$ cat config.mk
export PLATFORM = ihp-sg13g2
export DESIGN_NAME = tile_ram_scheduler
export DESIGN_NICKNAME = d
export VERILOG_FILES = /design/src/rtl/tile_ram_scheduler.sv
export SDC_FILE = /design/constraint.sdc
export NUM_CORES = 1
export LEC_CHECK = 0
export BUFFER_PORTS_ARGS = -buffer_cell sg13g2_buf_2
export CAP_MARGIN = 15
export CORE_AREA = 18 18 161 164
export DETAILED_ROUTE_END_ITERATION = 12
export DIE_AREA = 0 0 179 182
export PLACE_DENSITY = 0.89
export SETUP_SLACK_MARGIN = 0.2
export SLEW_MARGIN = 10
export SYNTH_ARGS = -nofsm -noshare
export SYNTH_HDL_FRONTEND = slang
export SYNTH_SLANG_ARGS = --single-unit
$ cat constraint.sdc
create_clock -name clk_vga -period 3.4 [get_ports clk_vga]
set_input_delay 0.34 -clock clk_vga [delete_from_list [all_inputs] [get_ports clk_vga]]
set_output_delay 0.34 -clock clk_vga [all_outputs]
set_load 0.01 [all_outputs]
$ cat src/rtl/tile_ram_scheduler.sv
// Single-port tile/sprite RAM scheduler: the display fetch owns the port inside the board window,
// and the req/ack sprite writer gets every other cycle. Define WR_STALL_STAT_EN to add wr_wait_max.
module tile_ram_scheduler #(
    parameter int WIDTH       = 12,
    parameter int TILE        = 50,
    parameter int BOARD_X0    = 50,
    parameter int BOARD_Y0    = 50,
    parameter int BOARD_TILES = 10,
    parameter int ADDR_W      = 16,
    parameter int DATA_W      = 32,
    parameter int RAM_LAT     = 1
) (
    input  logic              clk_vga,
    input  logic              reset,
    input  logic [WIDTH-1:0]  hdata,
    input  logic [WIDTH-1:0]  vdata,
    input  logic [ADDR_W-1:0] sprite_base,
    input  logic              load_done,
    input  logic              wr_req,
    input  logic [ADDR_W-1:0] wr_addr,
    input  logic [DATA_W-1:0] wr_data,
    output logic              wr_ack,
    output logic [ADDR_W-1:0] ram_addr,
    output logic [DATA_W-1:0] ram_data,
    output logic              ram_we,
    input  logic [DATA_W-1:0] ram_q,
    output logic [DATA_W-1:0] pix_data,
    output logic              pix_valid,
`ifdef WR_STALL_STAT_EN
    output logic [15:0]       wr_wait_max,
`endif
    output logic              running
);

    localparam int OFF_W = (TILE > 1) ? $clog2(TILE) : 1;
    localparam int SPAN  = TILE * BOARD_TILES;

    localparam logic [WIDTH-1:0] X_FIRST  = WIDTH'(BOARD_X0);
    localparam logic [WIDTH-1:0] X_LAST   = WIDTH'(BOARD_X0 + SPAN - 1);
    localparam logic [WIDTH-1:0] Y_FIRST  = WIDTH'(BOARD_Y0);
    localparam logic [WIDTH-1:0] Y_LAST   = WIDTH'(BOARD_Y0 + SPAN - 1);
    localparam logic [OFF_W-1:0] OFF_LAST = OFF_W'(TILE - 1);

    typedef enum logic {
        ST_LOAD,
        ST_RUN
    } state_t;

    state_t state;
    state_t state_next;

    logic              h_in;
    logic              v_in;
    logic              in_win;
    logic              disp_sel;
    logic              wr_grant;
    logic [OFF_W-1:0]  h_cnt;
    logic [OFF_W-1:0]  v_cnt;
    logic [OFF_W-1:0]  h_off;
    logic [OFF_W-1:0]  h_next;
    logic [OFF_W-1:0]  v_next;
    logic              row_start;
    logic              row_end;
    logic [ADDR_W-1:0] fetch_addr;
    logic [RAM_LAT:0]  valid_pipe;

    assign h_in   = (hdata >= X_FIRST) && (hdata <= X_LAST);
    assign v_in   = (vdata >= Y_FIRST) && (vdata <= Y_LAST);
    assign in_win = h_in && v_in;

    // h_cnt holds the offset of the next pixel; the first window column forces zero directly
    assign h_off     = (hdata == X_FIRST) ? '0 : h_cnt;
    assign h_next    = (h_off == OFF_LAST) ? '0 : h_off + OFF_W'(1);
    assign v_next    = (v_cnt == OFF_LAST) ? '0 : v_cnt + OFF_W'(1);
    assign row_start = (vdata == Y_FIRST) && (hdata == '0);
    assign row_end   = v_in && (hdata == X_LAST);

    assign fetch_addr = sprite_base + ADDR_W'(32'(v_cnt) * TILE) + ADDR_W'(h_off);

    assign running = (state == ST_RUN);

    always_ff @(posedge clk_vga or posedge reset) begin
        if (reset) begin
            state <= ST_LOAD;
        end else begin
            state <= state_next;
        end
    end

    always_comb begin
        state_next = state;
        disp_sel   = 1'b0;
        wr_grant   = 1'b0;
        case (state)
            ST_LOAD: begin
                if (load_done) begin
                    state_next = ST_RUN;
                end
            end
            ST_RUN: begin
                disp_sel = in_win;
            end
            default: begin
                state_next = ST_LOAD;
            end
        endcase
        // The cycle right after an ack still shows the old request, so it is never grantable
        wr_grant = !disp_sel && wr_req && !wr_ack;
    end

    always_ff @(posedge clk_vga or posedge reset) begin
        if (reset) begin
            h_cnt <= '0;
            v_cnt <= '0;
        end else begin
            if (in_win) begin
                h_cnt <= h_next;
            end else if (hdata == X_FIRST) begin
                h_cnt <= '0;
            end
            if (row_start) begin
                v_cnt <= '0;
            end else if (row_end) begin
                v_cnt <= v_next;
            end
        end
    end

    always_ff @(posedge clk_vga or posedge reset) begin
        if (reset) begin
            ram_addr <= '0;
            ram_data <= '0;
            ram_we   <= 1'b0;
            wr_ack   <= 1'b0;
        end else begin
            ram_we <= wr_grant;
            wr_ack <= wr_grant;
            if (disp_sel) begin
                ram_addr <= fetch_addr;
            end else if (wr_grant) begin
                ram_addr <= wr_addr;
                ram_data <= wr_data;
            end
        end
    end

    // valid_pipe[RAM_LAT] lines up with ram_q for the pixel fetched RAM_LAT+1 edges earlier
    always_ff @(posedge clk_vga or posedge reset) begin
        if (reset) begin
            valid_pipe <= '0;
            pix_valid  <= 1'b0;
            pix_data   <= '0;
        end else begin
            valid_pipe[0] <= disp_sel;
            for (int i = 1; i <= RAM_LAT; i++) begin
                valid_pipe[i] <= valid_pipe[i-1];
            end
            pix_valid <= valid_pipe[RAM_LAT];
            pix_data  <= valid_pipe[RAM_LAT] ? ram_q : '0;
        end
    end

`ifdef WR_STALL_STAT_EN
    logic [15:0] wait_cnt;
    logic [15:0] wait_now;
    logic        frame_start;

    assign frame_start = (hdata == '0) && (vdata == '0);
    assign wait_now    = (wait_cnt == 16'hFFFF) ? 16'hFFFF : wait_cnt + 16'd1;

    // wait_now counts the grant cycle itself, so an immediate grant records 1
    always_ff @(posedge clk_vga or posedge reset) begin
        if (reset) begin
            wait_cnt    <= '0;
            wr_wait_max <= '0;
        end else begin
            if (wr_grant || !wr_req || wr_ack) begin
                wait_cnt <= '0;
            end else begin
                wait_cnt <= wait_now;
            end
            if (frame_start) begin
                wr_wait_max <= '0;
            end else if (wr_grant && (wait_now > wr_wait_max)) begin
                wr_wait_max <= wait_now;
            end
        end
    end
`endif

endmodule

# --- Word-level counts from Yosys, hierarchy flattened ---
# Index checks and enable logic that the tools add are counted.
classes:
  n_addsub: 4
  n_mul: 1
  div: 0
  n_lt_le_gt_ge: 4
  n_eq_ne: 5
  n_shift: 0
  muxes: 12
  bitwise: 1
  n_reduce_logical: 13
op_table:
  columns: ["op", "n"]
  rows:
  - ["2-to-1 mux 6 bit", 6]
  - ["2-to-1 mux 16 bit", 2]
  - ["2-to-1 mux 32 bit", 1]
  - ["equality test 12 x 6 -> 1 bit (second input constant)", 2]
  - [">= comparator 12 x 6 -> 1 bit (second input constant)", 2]
  - ["less-or-equal comparator 12 x 10 -> 1 bit (second input constant)", 2]
  - ["adder 16 x 12 -> 16 bit", 1]
  - ["adder 16 x 6 -> 16 bit", 1]
  - ["adder 6 x 1 -> 6 bit (second input constant)", 2]
  - ["equality test 12 x 10 -> 1 bit (second input constant)", 1]
  - ["equality test 6 bit (second input constant)", 2]
  - ["zero test 12 bit", 1]
  - ["multiplier 6 x 5 -> 11 bit (second input constant)", 1]
  - ["logical AND 1 bit", 7]
  - ["nonzero test 2 bit", 2]
  - ["2-to-1 mux 1 bit", 3]
  - ["zero test 1 bit", 2]
  - ["AND reduction 2 bit", 1]
  - ["inverter 1 bit", 1]
totals:
  reg_bits: 97
  latchBits: 0
  ram_bits: 0
  mem_bits_ro: 0
  input_bits: 124
  output_inout_bits: 84
  elab_cells: 49
  memories: 0

# --- Depth between registers and ports, before layout ---
# Gate-level depths: netlist of the first run.
depth:
  word_depth: 9
  depth_mapped: 17

# --- Worst setup path after synthesis of the first run ---
# Ideal clock, no wire load.
synth_path:
  path_kind: "input port to flip-flop"
  startpoint: "input hdata[2]"
  endpoint: "register ram_addr[12]"
  setup_ns: 0.138
  t_arrival_ns: 2.350
  required_ns: 3.262
  path_slack_ns: 0.912
  path_stages: 16
  path_cell_list: "or4_1 > or4_1 > buf_4 > and2_1 > buf_4 > a22oi_1 > and3_1 > buf_8 > nor4_1 > nor4_2 > a221oi_1 > a221oi_1 > nand4_1 > a21oi_1 > mux2_1 > a221oi_1"
synth_between:
  elab_chain_cells: 8
synth_rtl:
  columns: ["item", "line_no", "rtl"]
  rows:
  - ["start: declaration", "15", "input logic [WIDTH-1:0] hdata,"]
  - ["branches (longest 8 deep; another with adder 16 x 6 -> 16 bit)", null, null]
  - ["end signal: assignment", "139", "ram_addr <= fetch_addr;"]
  - ["end signal: assignment", "141", "ram_addr <= wr_addr;"]
  - ["end: declaration", "23", "output logic [ADDR_W-1:0] ram_addr,"]
# Parallel ways; which one is timed is not known.
# A chain may end at the register's enable or synchronous reset.

# --- Final worst setup path of the first run ---
layout_path:
  startpoint: "register v_cnt[0]"
  endpoint: "register ram_addr[12]"
layout_between:
  elab_chain_cells: 4
layout_rtl:
  columns: ["item", "line_no", "rtl"]
  rows:
  - ["start: declaration", "58", "logic [OFF_W-1:0] v_cnt;"]
  - ["start signal: assignment", "124", "v_cnt <= v_next;"]
  - ["multiplier 6 x 5 -> 11 bit", "78", "assign fetch_addr = sprite_base + ADDR_W'(32'(v_cnt) * TILE) + ADDR_W'(h_off);"]
  - ["adder 16 x 12 -> 16 bit", "78", null]
  - ["adder 16 x 6 -> 16 bit", "78", null]
  - ["2-to-1 mux 16 bit", "138", "if (disp_sel) begin"]
# Every way passes these cells.

==> summary.md, run 1 <==
| Metric | Value |
|---|---|
| CTS sink cnt | `97` |
| CTS Root Cell | `buf_8` |
| Resize count post-CTS | `0` |
| Pwr per Cell Area | `243 nW/um^2` |
| First-pass GRT wire length | `39.3 mm` |
| Fin. max-slew vios | `0` |
| Vias | `5,500` |
| Crit. End Element | `register` |
| Slowest cell on crit path | `nand3_1` |
| Fin util | `64.4%` |
| Net load switching power | `623 uW` |
| Yosys top cell by area | `dfrbpq_1` |
| Latest clock arrival within the worst-skew pair | `0.30 ns` |
| Int Pwr | `2.58 mW` |
| Placeable Area | `20,500 um^2` |
| Post-CTS setup buffers | `0` |
| Dpl cells | `858` |
| Crit path top cell by count | `a221oi_1` |
| Sequential area share after synthesis | `45.0%` |
| Sequential group share of total power | `53.1%` |
| # DRC | `0` |
| Max incr delay on CP | `0.33 ns` |
| Vias in the first global route | `5,341` |
| Setup crit start kind | `register` |
| Placement Setup Slack | `0.482 ns` |
| Largest net degree at the start of global routing | `17` |
| Clock Path Buffers | `2` |
| Antenna violations before repair | `0` |
| DR iter-0 viols | `417` |
| Net Sw Frac | `19.5%` |
| Initial Utilization | `51.5%` |
| Port buffer count | `207` |
| RSZ-0062 raised after global routing | `false` |
| Tapcell Cnt | `0` |
| Post-layout min period | `2.82 ns` |
| CTS tree | `built` |
| Fraction of layout cells with a size suffix above 1 | `26.3%` |
| Crit path max-delay family | `compound AO/OA/AOI/OAI gates` |
| Worst slew pin tran | `0.472 ns` |
| Drt via density | `6.18` |
| Failing checks | `max-fanout violations` |
| Final hold violation count | `0` |
| Worst setup path class | `reg2reg` |
| WL per Instance | `29.6 um` |
| Cell variety after synth | `33` |
| Synth top area share | `45.0%` |
| Drt pass-1 iters | `5` |
| Drt total wl | `26.3 mm` |
| Overflow after GRT | `0` |
| Combinational power share | `13.0%` |
| Clock buffer count from CTS | `17` |
| Data required, critical path | `3.55 ns` |
| Synth area leaders | `dfrbpq_1 45%, mux2_1 8.3%, o21ai_1 4.7%, xnor2_1 4.3%, and2_1 4.1%` |
| Die ar. | `32,600 um^2` |
| Fmax achieved | `355 MHz` |
| Worst-path clk slew | `0.03 ns` |
| Status | `finished, violations left` |
| Most frequent cells in the layout | `207 x buf_2, 97 x dfrbpq_1, 55 x o21ai_1, 55 x buf_1, 49 x nor2_1` |
| Max VDD drop | `0.00427 V` |
| Fin crit share | `82.8%` |
| Most common cell after layout, fill and taps aside | `buf_2` |
| Skew final | `0.00623 ns` |
| # setup viols final | `0` |
| Mapped Area | `10,600 um^2` |
| Net Count, Synth | `772` |
| Final nets | `1,001` |
| Worst Slack Setup Final | `0.584 ns` |
| Row count | `38` |
| Post-synthesis register bit count | `97` |
| Clock Power Share | `33.9%` |
| Routed Antenna Nets | `0` |
| # diodes | `0` |
| Fin cells | `890` |
| Final GP Congestion | `0.509` |
| Worst Hold Class | `reg2reg` |
| Critical path peak fanout | `8` |
| Post-DP HPWL | `20.6 mm` |
| Mean Syn Cell Area | `16.3 um^2` |
| CTS Hold Bufs | `0` |
| Die Ht | `182 um` |
| MaxCap Viol Count | `0` |
| Area growth syn-to-layout | `24.9%` |
| Max-fanout violation count | `1` |
| Number of synthesis warnings | `1` |
| Final setup TNS | `0 ns` |
| Worst-path cell chain | `buf_1, buf_1, or2_1, nor2_1, o21ai_1, nand3_1, and2_1, a221oi_1, o21ai_1, and2_1, a221oi_1, nand4_1, a21oi_1, mux2_1, a221oi_1` |
| Crit path DAT | `2.97 ns` |
| CP bufs+invs | `2` |
| Post-synthesis cell count | `648` |
| Chip Width | `179 um` |
| IO Pins | `208` |
| Gr usage total | `10.5%` |
| LEAKAGE | `561 nW` |
| H-tree depth reported by CTS | `4` |
| Max_slew headroom | `81.2%` |
## state kept, by name, indices dropped and copies added (netlist names)
signal      cells
pix_data       32
ram_data       32
ram_addr       16
h_cnt           6
v_cnt           6
valid_pipe      2
pix_valid       1
ram_we          1
running         1
## cells in the mapped netlist
cell type and instances:
a21o_1 15, a21oi_1 33, a221oi_1 11, a22oi_1 16, and2_1 48, and3_1 5, and3_2 1, and4_1 7
buf_1 32, buf_2 11, buf_4 7, buf_8 2, dfrbpq_1 97, inv_1 18, mux2_1 48, nand2_1 44
nand2_2 4, nand2b_1 15, nand3_1 10, nand3b_1 5, nand4_1 11, nor2_1 49, nor2_2 1, nor2b_1 11
nor3_1 16, nor4_1 12, nor4_2 4, o21ai_1 55, or2_1 10, or3_1 1, or4_1 4, xnor2_1 31
xor2_1 14
## layer usage
| layer | wire length [um] | GRT usage (%) | vias to the layer above |
|---|---|---|---|
| Metal5 | 0 | 0 | - |
| Metal4 | 918 | 0.162 | 0 |
| Metal3 | 11100 | 15.4 | 165 |
| Metal2 | 14300 | 27.8 | 2540 |
| Metal1 | - | - | 2795 |
## kinds of logic after synthesis
logic type / count (synthesis) / share of synthesized area (%)
flip-flops: 97 / 45.0
AO/OA/AOI/OAI: 130 / 12.5
AND/OR/NAND/NOR: 258 / 22.5
buffers and inverters: 70 / 5.48
XOR/XNOR: 45 / 6.19
multiplexers: 48 / 8.25
## path summary, 6_finish.rpt
kind / end / startpoint / cells after the start / slack, ns
hold reg to reg: valid_pipe[1] / valid_pipe[0] / 0 / 0.19
setup / recovery: ram_addr[12] / v_cnt[0] / 15 / 0.58
max in group asynchronous: ram_addr[2] / reset / 6 / 2.08
min in group asynchronous: pix_data[16] / reset / 2 / 0.33
setup reg to reg: ram_addr[12] / v_cnt[0] / 15 / 0.58
hold / removal: valid_pipe[1] / valid_pipe[0] / 0 / 0.19
## power by group through the flow
stage	combinational (mW)	clock [mW]	sequential [mW]
6_report	0.416	1.08	1.70
5_1_grt	0.452	1.14	1.71
2_1_floorplan	0.215	0	1.72
3_3_place_gp	0.398	0	1.70
3_5_place_dp	0.408	0	1.71
4_1_cts	0.416	1.09	1.70
## final cells by class
| class | count | area [um^2] |
|---|---|---|
| fill | 969 | 7300 |
| multi-input combinational | 481 | 5220 |
| sequential | 97 | 4750 |
| timing repair buffer | 262 | 2280 |
| clock buffer | 17 | 749 |
| inverter | 18 | 98.0 |
| clock inverter | 15 | 81.6 |
## per-stage QoR
stage	hold slack (ns)	instance area, um^2	total power [mW]
2_1_floorplan	0.184	10600	1.94
3_3_place_gp	0.184	12400	2.10
3_5_place_dp	0.186	12400	2.12
4_1_cts	0.178	13200	3.21
5_1_grt	0.168	13200	3.30
6_report	0.192	13200	3.20
Note: power is estimated with default switching activity, not from simulation.
==> inputs of run 2 (changes only) <==
CORE_AREA = 18 18 168 171   (was 18 18 161 164)
DIE_AREA = 0 0 186 189   (was 0 0 179 182)
PLACE_DENSITY = 0.86   (was 0.89)
clock period = 2.28 ns   (was 3.4 ns; I/O delays follow)
==> summary.md, run 2 (synthesis gave the netlist of run 1 again) <==
| Metric | Value |
|---|---|
| Post-layout min period | `2.39 ns` |
| Skew final | `0.00854 ns` |
| Largest net degree at the start of global routing | `17` |
| Most frequent cells in the layout | `230 x buf_2, 134 x buf_1, 91 x dfrbpq_1` |
| Fin crit share | `105%` |
| RSZ-0062 raised after global routing | `true` |
| Final nets | `1,111` |
| Worst Slack Setup Final | `-0.106 ns` |
| Data required, critical path | `2.43 ns` |
| Clock Path Buffers | `2` |
| Initial Utilization | `46.6%` |
| Crit path DAT | `2.54 ns` |
| CTS tree | `built` |
| Placeable Area | `22,600 um^2` |
| CP bufs+invs | `5` |
| Overflow after GRT | `0` |
| CTS sink cnt | `97` |
| Vias | `5,817` |
| Routed Antenna Nets | `0` |
| Worst setup path class | `reg2reg` |
| Hold Crit Endpoint | `pix_data[1]` |
| Fin. max-slew vios | `0` |
| Drt total wl | `26.9 mm` |
| Post-DP HPWL | `20.5 mm` |
| Drt pass-1 iters | `5` |
| # DRC | `0` |
| H-tree depth reported by CTS | `4` |
| Area growth syn-to-layout | `34.8%` |
| Die ar. | `35,200 um^2` |
| CTS Root Cell | `buf_8` |
| Vias in the first global route | `5,665` |
| Slowest cell on crit path | `dfrbpq_2` |
| Pwr per Cell Area | `337 nW/um^2` |
| Latest clock arrival within the worst-skew pair | `0.29 ns` |
| Fraction of layout cells with a size suffix above 1 | `28.5%` |
| Placed Area | `13,000 um^2` |
| Worst Hold Class | `in2reg` |
| RR Startpoint | `v_cnt[0]` |
| Chip Width | `186 um` |
| Max VDD drop | `0.00545 V` |
| Max-fanout violation count | `1` |
| Failing checks | `max-fanout violations, negative setup slack` |
| Max_slew headroom | `85.2%` |
| Worst reg2reg endpoint | `ram_addr[12]` |
| Fmax achieved | `419 MHz` |
| Worst-path clk slew | `0.03 ns` |
| Clock buffer count from CTS | `17` |
| DR iter-0 viols | `295` |
| Die Ht | `189 um` |
| Antenna violations before repair | `0` |
| Setup crit start kind | `register` |
| Hold Path Depth | `2` |
| Worst slew pin tran | `0.370 ns` |
| # diodes | `0` |
| Final hold violation count | `0` |
| Max incr delay on CP | `0.22 ns` |
| First-pass GRT wire length | `39.5 mm` |
| Most common cell after layout, fill and taps aside | `buf_2` |
| Critical path peak fanout | `7` |
| Port buffer count | `207` |
| Final GP Congestion | `0.495` |
| Crit. End Element | `register` |
| MaxCap Viol Count | `0` |
| Worst-path cell chain | `buf_1, buf_8, and2_1, nor3_1, a221oi_1, buf_2, nand3_1, and3_2, nor4_2, nor4_2, buf_2, a221oi_1, buf_2, nand2_2, a22oi_1, a21oi_2, mux2_1, a221oi_1` |
| R2R setup slack | `-0.11 ns` |
| WL per Instance | `26.9 um` |
| Crit path max-delay family | `simple AND/OR/NAND/NOR gates` |
| IO Pins | `208` |
| Drt via density | `5.82` |
| Row count | `40` |
| Worst R2R Path Depth | `18` |
| LEAKAGE | `634 nW` |
| Biggest regs | `pix_data: 32 flops, ram_data: 32 flops, ram_addr: 16 flops` |
| Gr usage total | `9.72%` |
| Status | `finished, violations left` |
| # setup viols final | `5` |
| Total power | `4.80 mW` |
| Tapcell Cnt | `0` |
| Post-route cell area | `14,200 um^2` |
| HP Start | `ram_q[1]` |
-- run 2: cell count changes in the layout (fill, tap and decap cells not counted), sizes merged --
cell,change
buf,+110
-- run 2: layout make-up --
type | count | area [um^2]
Timing Repair Buffer | 372 | 3220
Clock inverter | 15 | 81.6
Clock buffer | 17 | 749
Multi-Input combinational cell | 481 | 5310
Fill cell | 1125 | 8420
Sequential cell | 97 | 4760
Inverter | 18 | 99.8
-- run 2: metrics by stage --
| step | setup TNS [ns] | worst slack, ns | util, % | hold slack [ns] | cells |
|---|---|---|---|---|---|
| finish | -0.267 | -0.106 | 62.8 | 0.0873 | 1000 |
| global route | -1.28 | -0.264 | 62.8 | 0.0554 | 1000 |
| CTS | 0 | 0.0223 | 62.1 | 0.0679 | 988 |
| detailed placement | -1.70 | -0.318 | 57.3 | 0.184 | 938 |
| global placement | -0.851 | -0.195 | 57.3 | 0.185 | 938 |
| floorplan | -0.0939 | -0.0889 | - | 0.184 | 648 |
-- run 2: worst max-delay path by stage --
| stage | start | endpoint | slack, ns | cells past startpoint |
|---|---|---|---|---|
| 2_1_floorplan | hdata[2] | ram_addr[12] | -0.09 | 16 |
| 3_3_place_gp | hdata[2] | ram_addr[12] | -0.19 | 14 |
| 3_5_place_dp | hdata[2] | ram_addr[12] | -0.32 | 14 |
| 4_1_cts | v_cnt[0] | ram_addr[12] | 0.02 | 16 |
| 5_1_grt | v_cnt[0] | ram_addr[12] | -0.26 | 18 |
| 6_report | v_cnt[0] | ram_addr[12] | -0.11 | 18 |
-- run 2: metal layers --
metal	track usage (%)	wire length (um)	vias up
Metal5	0	0	-
Metal4	0.436	1030	0
Metal3	14.2	11300	182
Metal1	-	-	3020
Metal2	25.3	14600	2615
-- run 2: repair_timing --
| item | 4_1_cts | 5_1_grt |
|---|---|---|
| setup buffers | 18 | 12 |
| gates cloned | 0 | 0 |
| resized for setup | 22 | 16 |
| hold buffers | 0 | 0 |
| pin swaps | 19 | 28 |
| endpoints found under the setup margin | 9 | 11 |
-- run 2: power breakdown --
part           switching (mW)  internal (mW)
registers              0.0558           2.47
logic                   0.330          0.335
clock network           0.536           1.07
==> inputs of run 3 (changes only) <==
SETUP_SLACK_MARGIN = 0.1   (was 0.2)
==> summary.md, run 3 (synthesis gave the netlist of run 1 again) <==
| Metric | Value |
|---|---|
| Crit. End Element | `register` |
| Drt total wl | `26.6 mm` |
| H-tree depth reported by CTS | `4` |
| Data required, critical path | `2.43 ns` |
| Port buffer count | `207` |
| Worst Slack Setup Final | `-0.138 ns` |
| Clock buffer count from CTS | `17` |
| Vias in the first global route | `5,669` |
| Clock Path Buffers | `2` |
| Antenna violations before repair | `0` |
| Skew final | `0.00611 ns` |
| Tapcell Cnt | `0` |
| Pwr per Cell Area | `337 nW/um^2` |
| WL Metal2 | `14.2 mm` |
| Most common cell after layout, fill and taps aside | `buf_2` |
| R2R setup slack | `-0.14 ns` |
| # diodes | `0` |
| Fmax achieved | `414 MHz` |
| First-pass GRT wire length | `39.5 mm` |
| Status | `finished, violations left` |
| Fin Hold WS | `0.0786 ns` |
| Max_slew headroom | `88.5%` |
| Post-layout min period | `2.42 ns` |
| Critical path peak fanout | `4` |
| Most frequent cells in the layout | `227 x buf_2, 144 x buf_1, 91 x dfrbpq_1` |
| Gr usage total | `9.76%` |
| Max VDD drop | `0.00889 V` |
| Die Ht | `189 um` |
| Routed wl Metal4 | `775 um` |
| HP Start | `ram_q[30]` |
| DR iter-0 viols | `334` |
| Setup crit start kind | `register` |
| Final nets | `1,119` |
| Total power | `4.81 mW` |
| Initial Utilization | `46.6%` |
| Max-fanout violation count | `1` |
| Drt via density | `5.73` |
| MaxCap Viol Count | `0` |
| IO Pins | `208` |
| Latest clock arrival within the worst-skew pair | `0.30 ns` |
| Failing checks | `max-fanout violations, negative setup slack` |
| Crit path DAT | `2.57 ns` |
| Row count | `40` |
| Drt pass-1 iters | `4` |
| CTS tree | `built` |
| CTS sink cnt | `97` |
| Fin cells | `1,008` |
| Worst-path clk slew | `0.03 ns` |
| Final hold violation count | `0` |
| Placeable Area | `22,600 um^2` |
| Area growth syn-to-layout | `35.2%` |
| Fin. max-slew vios | `0` |
| Routed Antenna Nets | `0` |
| RR Startpoint | `v_cnt[4]` |
| Worst setup path class | `reg2reg` |
| Start point of the critical path | `v_cnt[4]` |
| Placement Setup Slack | `-0.274 ns` |
| Fraction of layout cells with a size suffix above 1 | `27.7%` |
| Biggest regs | `pix_data: 32 flops, ram_data: 32 flops, ram_addr: 16 flops` |
| RSZ-0062 raised after global routing | `true` |
| Chip Width | `186 um` |
| Vias | `5,772` |
| LEAKAGE | `629 nW` |
| Fin crit share | `106%` |
| Worst Hold Class | `in2reg` |
| Largest net degree at the start of global routing | `17` |
| Worst slew pin tran | `0.288 ns` |
| Final GP Congestion | `0.513` |
| Die ar. | `35,200 um^2` |
| Final setup TNS | `-0.555 ns` |
| Post-DP HPWL | `20.9 mm` |
| Overflow after GRT | `0` |
| CTS Root Cell | `buf_8` |
| WL per Instance | `26.4 um` |
| # setup viols final | `7` |
| # DRC | `0` |
| Dpl cells | `953` |
| Routed wl Metal3 | `11.6 mm` |
## run 3: cell types whose count changed in the layout (fill, tap and decap cells not counted), sizes merged
cell / delta
buf: +8
## run 3: area by class of cell
type | count | area, um^2
multi-input combinational | 481 | 5290
fill | 1139 | 8380
clock buffer | 17 | 749
timing repair buffer | 380 | 3290
inverter | 18 | 98.0
clock inverter | 15 | 81.6
sequential | 97 | 4760
## run 3: critical path: stages (launching register included)
cell	delay [ns]
dfrbpq_2	0.20
buf_2	0.09
buf_2	0.09
and4_1	0.11
nor4_2	0.15
buf_2	0.12
xor2_1	0.20
a21oi_1	0.07
a221oi_1	0.20
buf_1	0.12
o21ai_1	0.07
and2_1	0.11
a221oi_1	0.23
nand4_1	0.17
a21oi_1	0.12
mux2_1	0.18
a221oi_1	0.07
## run 3: path summary, 6_finish.rpt
check,end,cells past startpoint
max,ram_addr[12],16
min,pix_data[30],2
max reg2reg,ram_addr[12],16
min reg2reg,valid_pipe[1],0
max in group asynchronous,pix_data[20],5
min in group asynchronous,ram_data[19],2
## run 3: stage by stage
| stage | util [%] | cell area [um^2] |
|---|---|---|
| finish | 63.0 | 14300 |
| CTS | 62.8 | 14200 |
| detailed placement | 57.8 | 13100 |
| floorplan | - | 10600 |
| global placement | 57.8 | 13100 |
| global route | 63.0 | 14300 |
## run 3: repair_timing
item | 4_1_cts | 5_1_grt
gates resized for setup | 25 | 8
hold buffers | 0 | 0
endpoints found under the setup margin | 7 | 9
pin swaps | 22 | 17
setup buffers | 21 | 2
## run 3: routing by layer
layer	track usage (%)	part of all wire (%)
Metal5	0	0.083
Metal4	0	2.9
Metal3	14.8	43
Metal2	25.2	54
## run 3: where the power goes
| group | internal (mW) | total (mW) | switching (mW) |
|---|---|---|---|
| sequential | 2.47 | 2.52 | 0.0527 |
| combinational | 0.335 | 0.662 | 0.326 |
| clock | 1.07 | 1.63 | 0.555 |
| total | 3.87 | 4.81 | 0.934 |
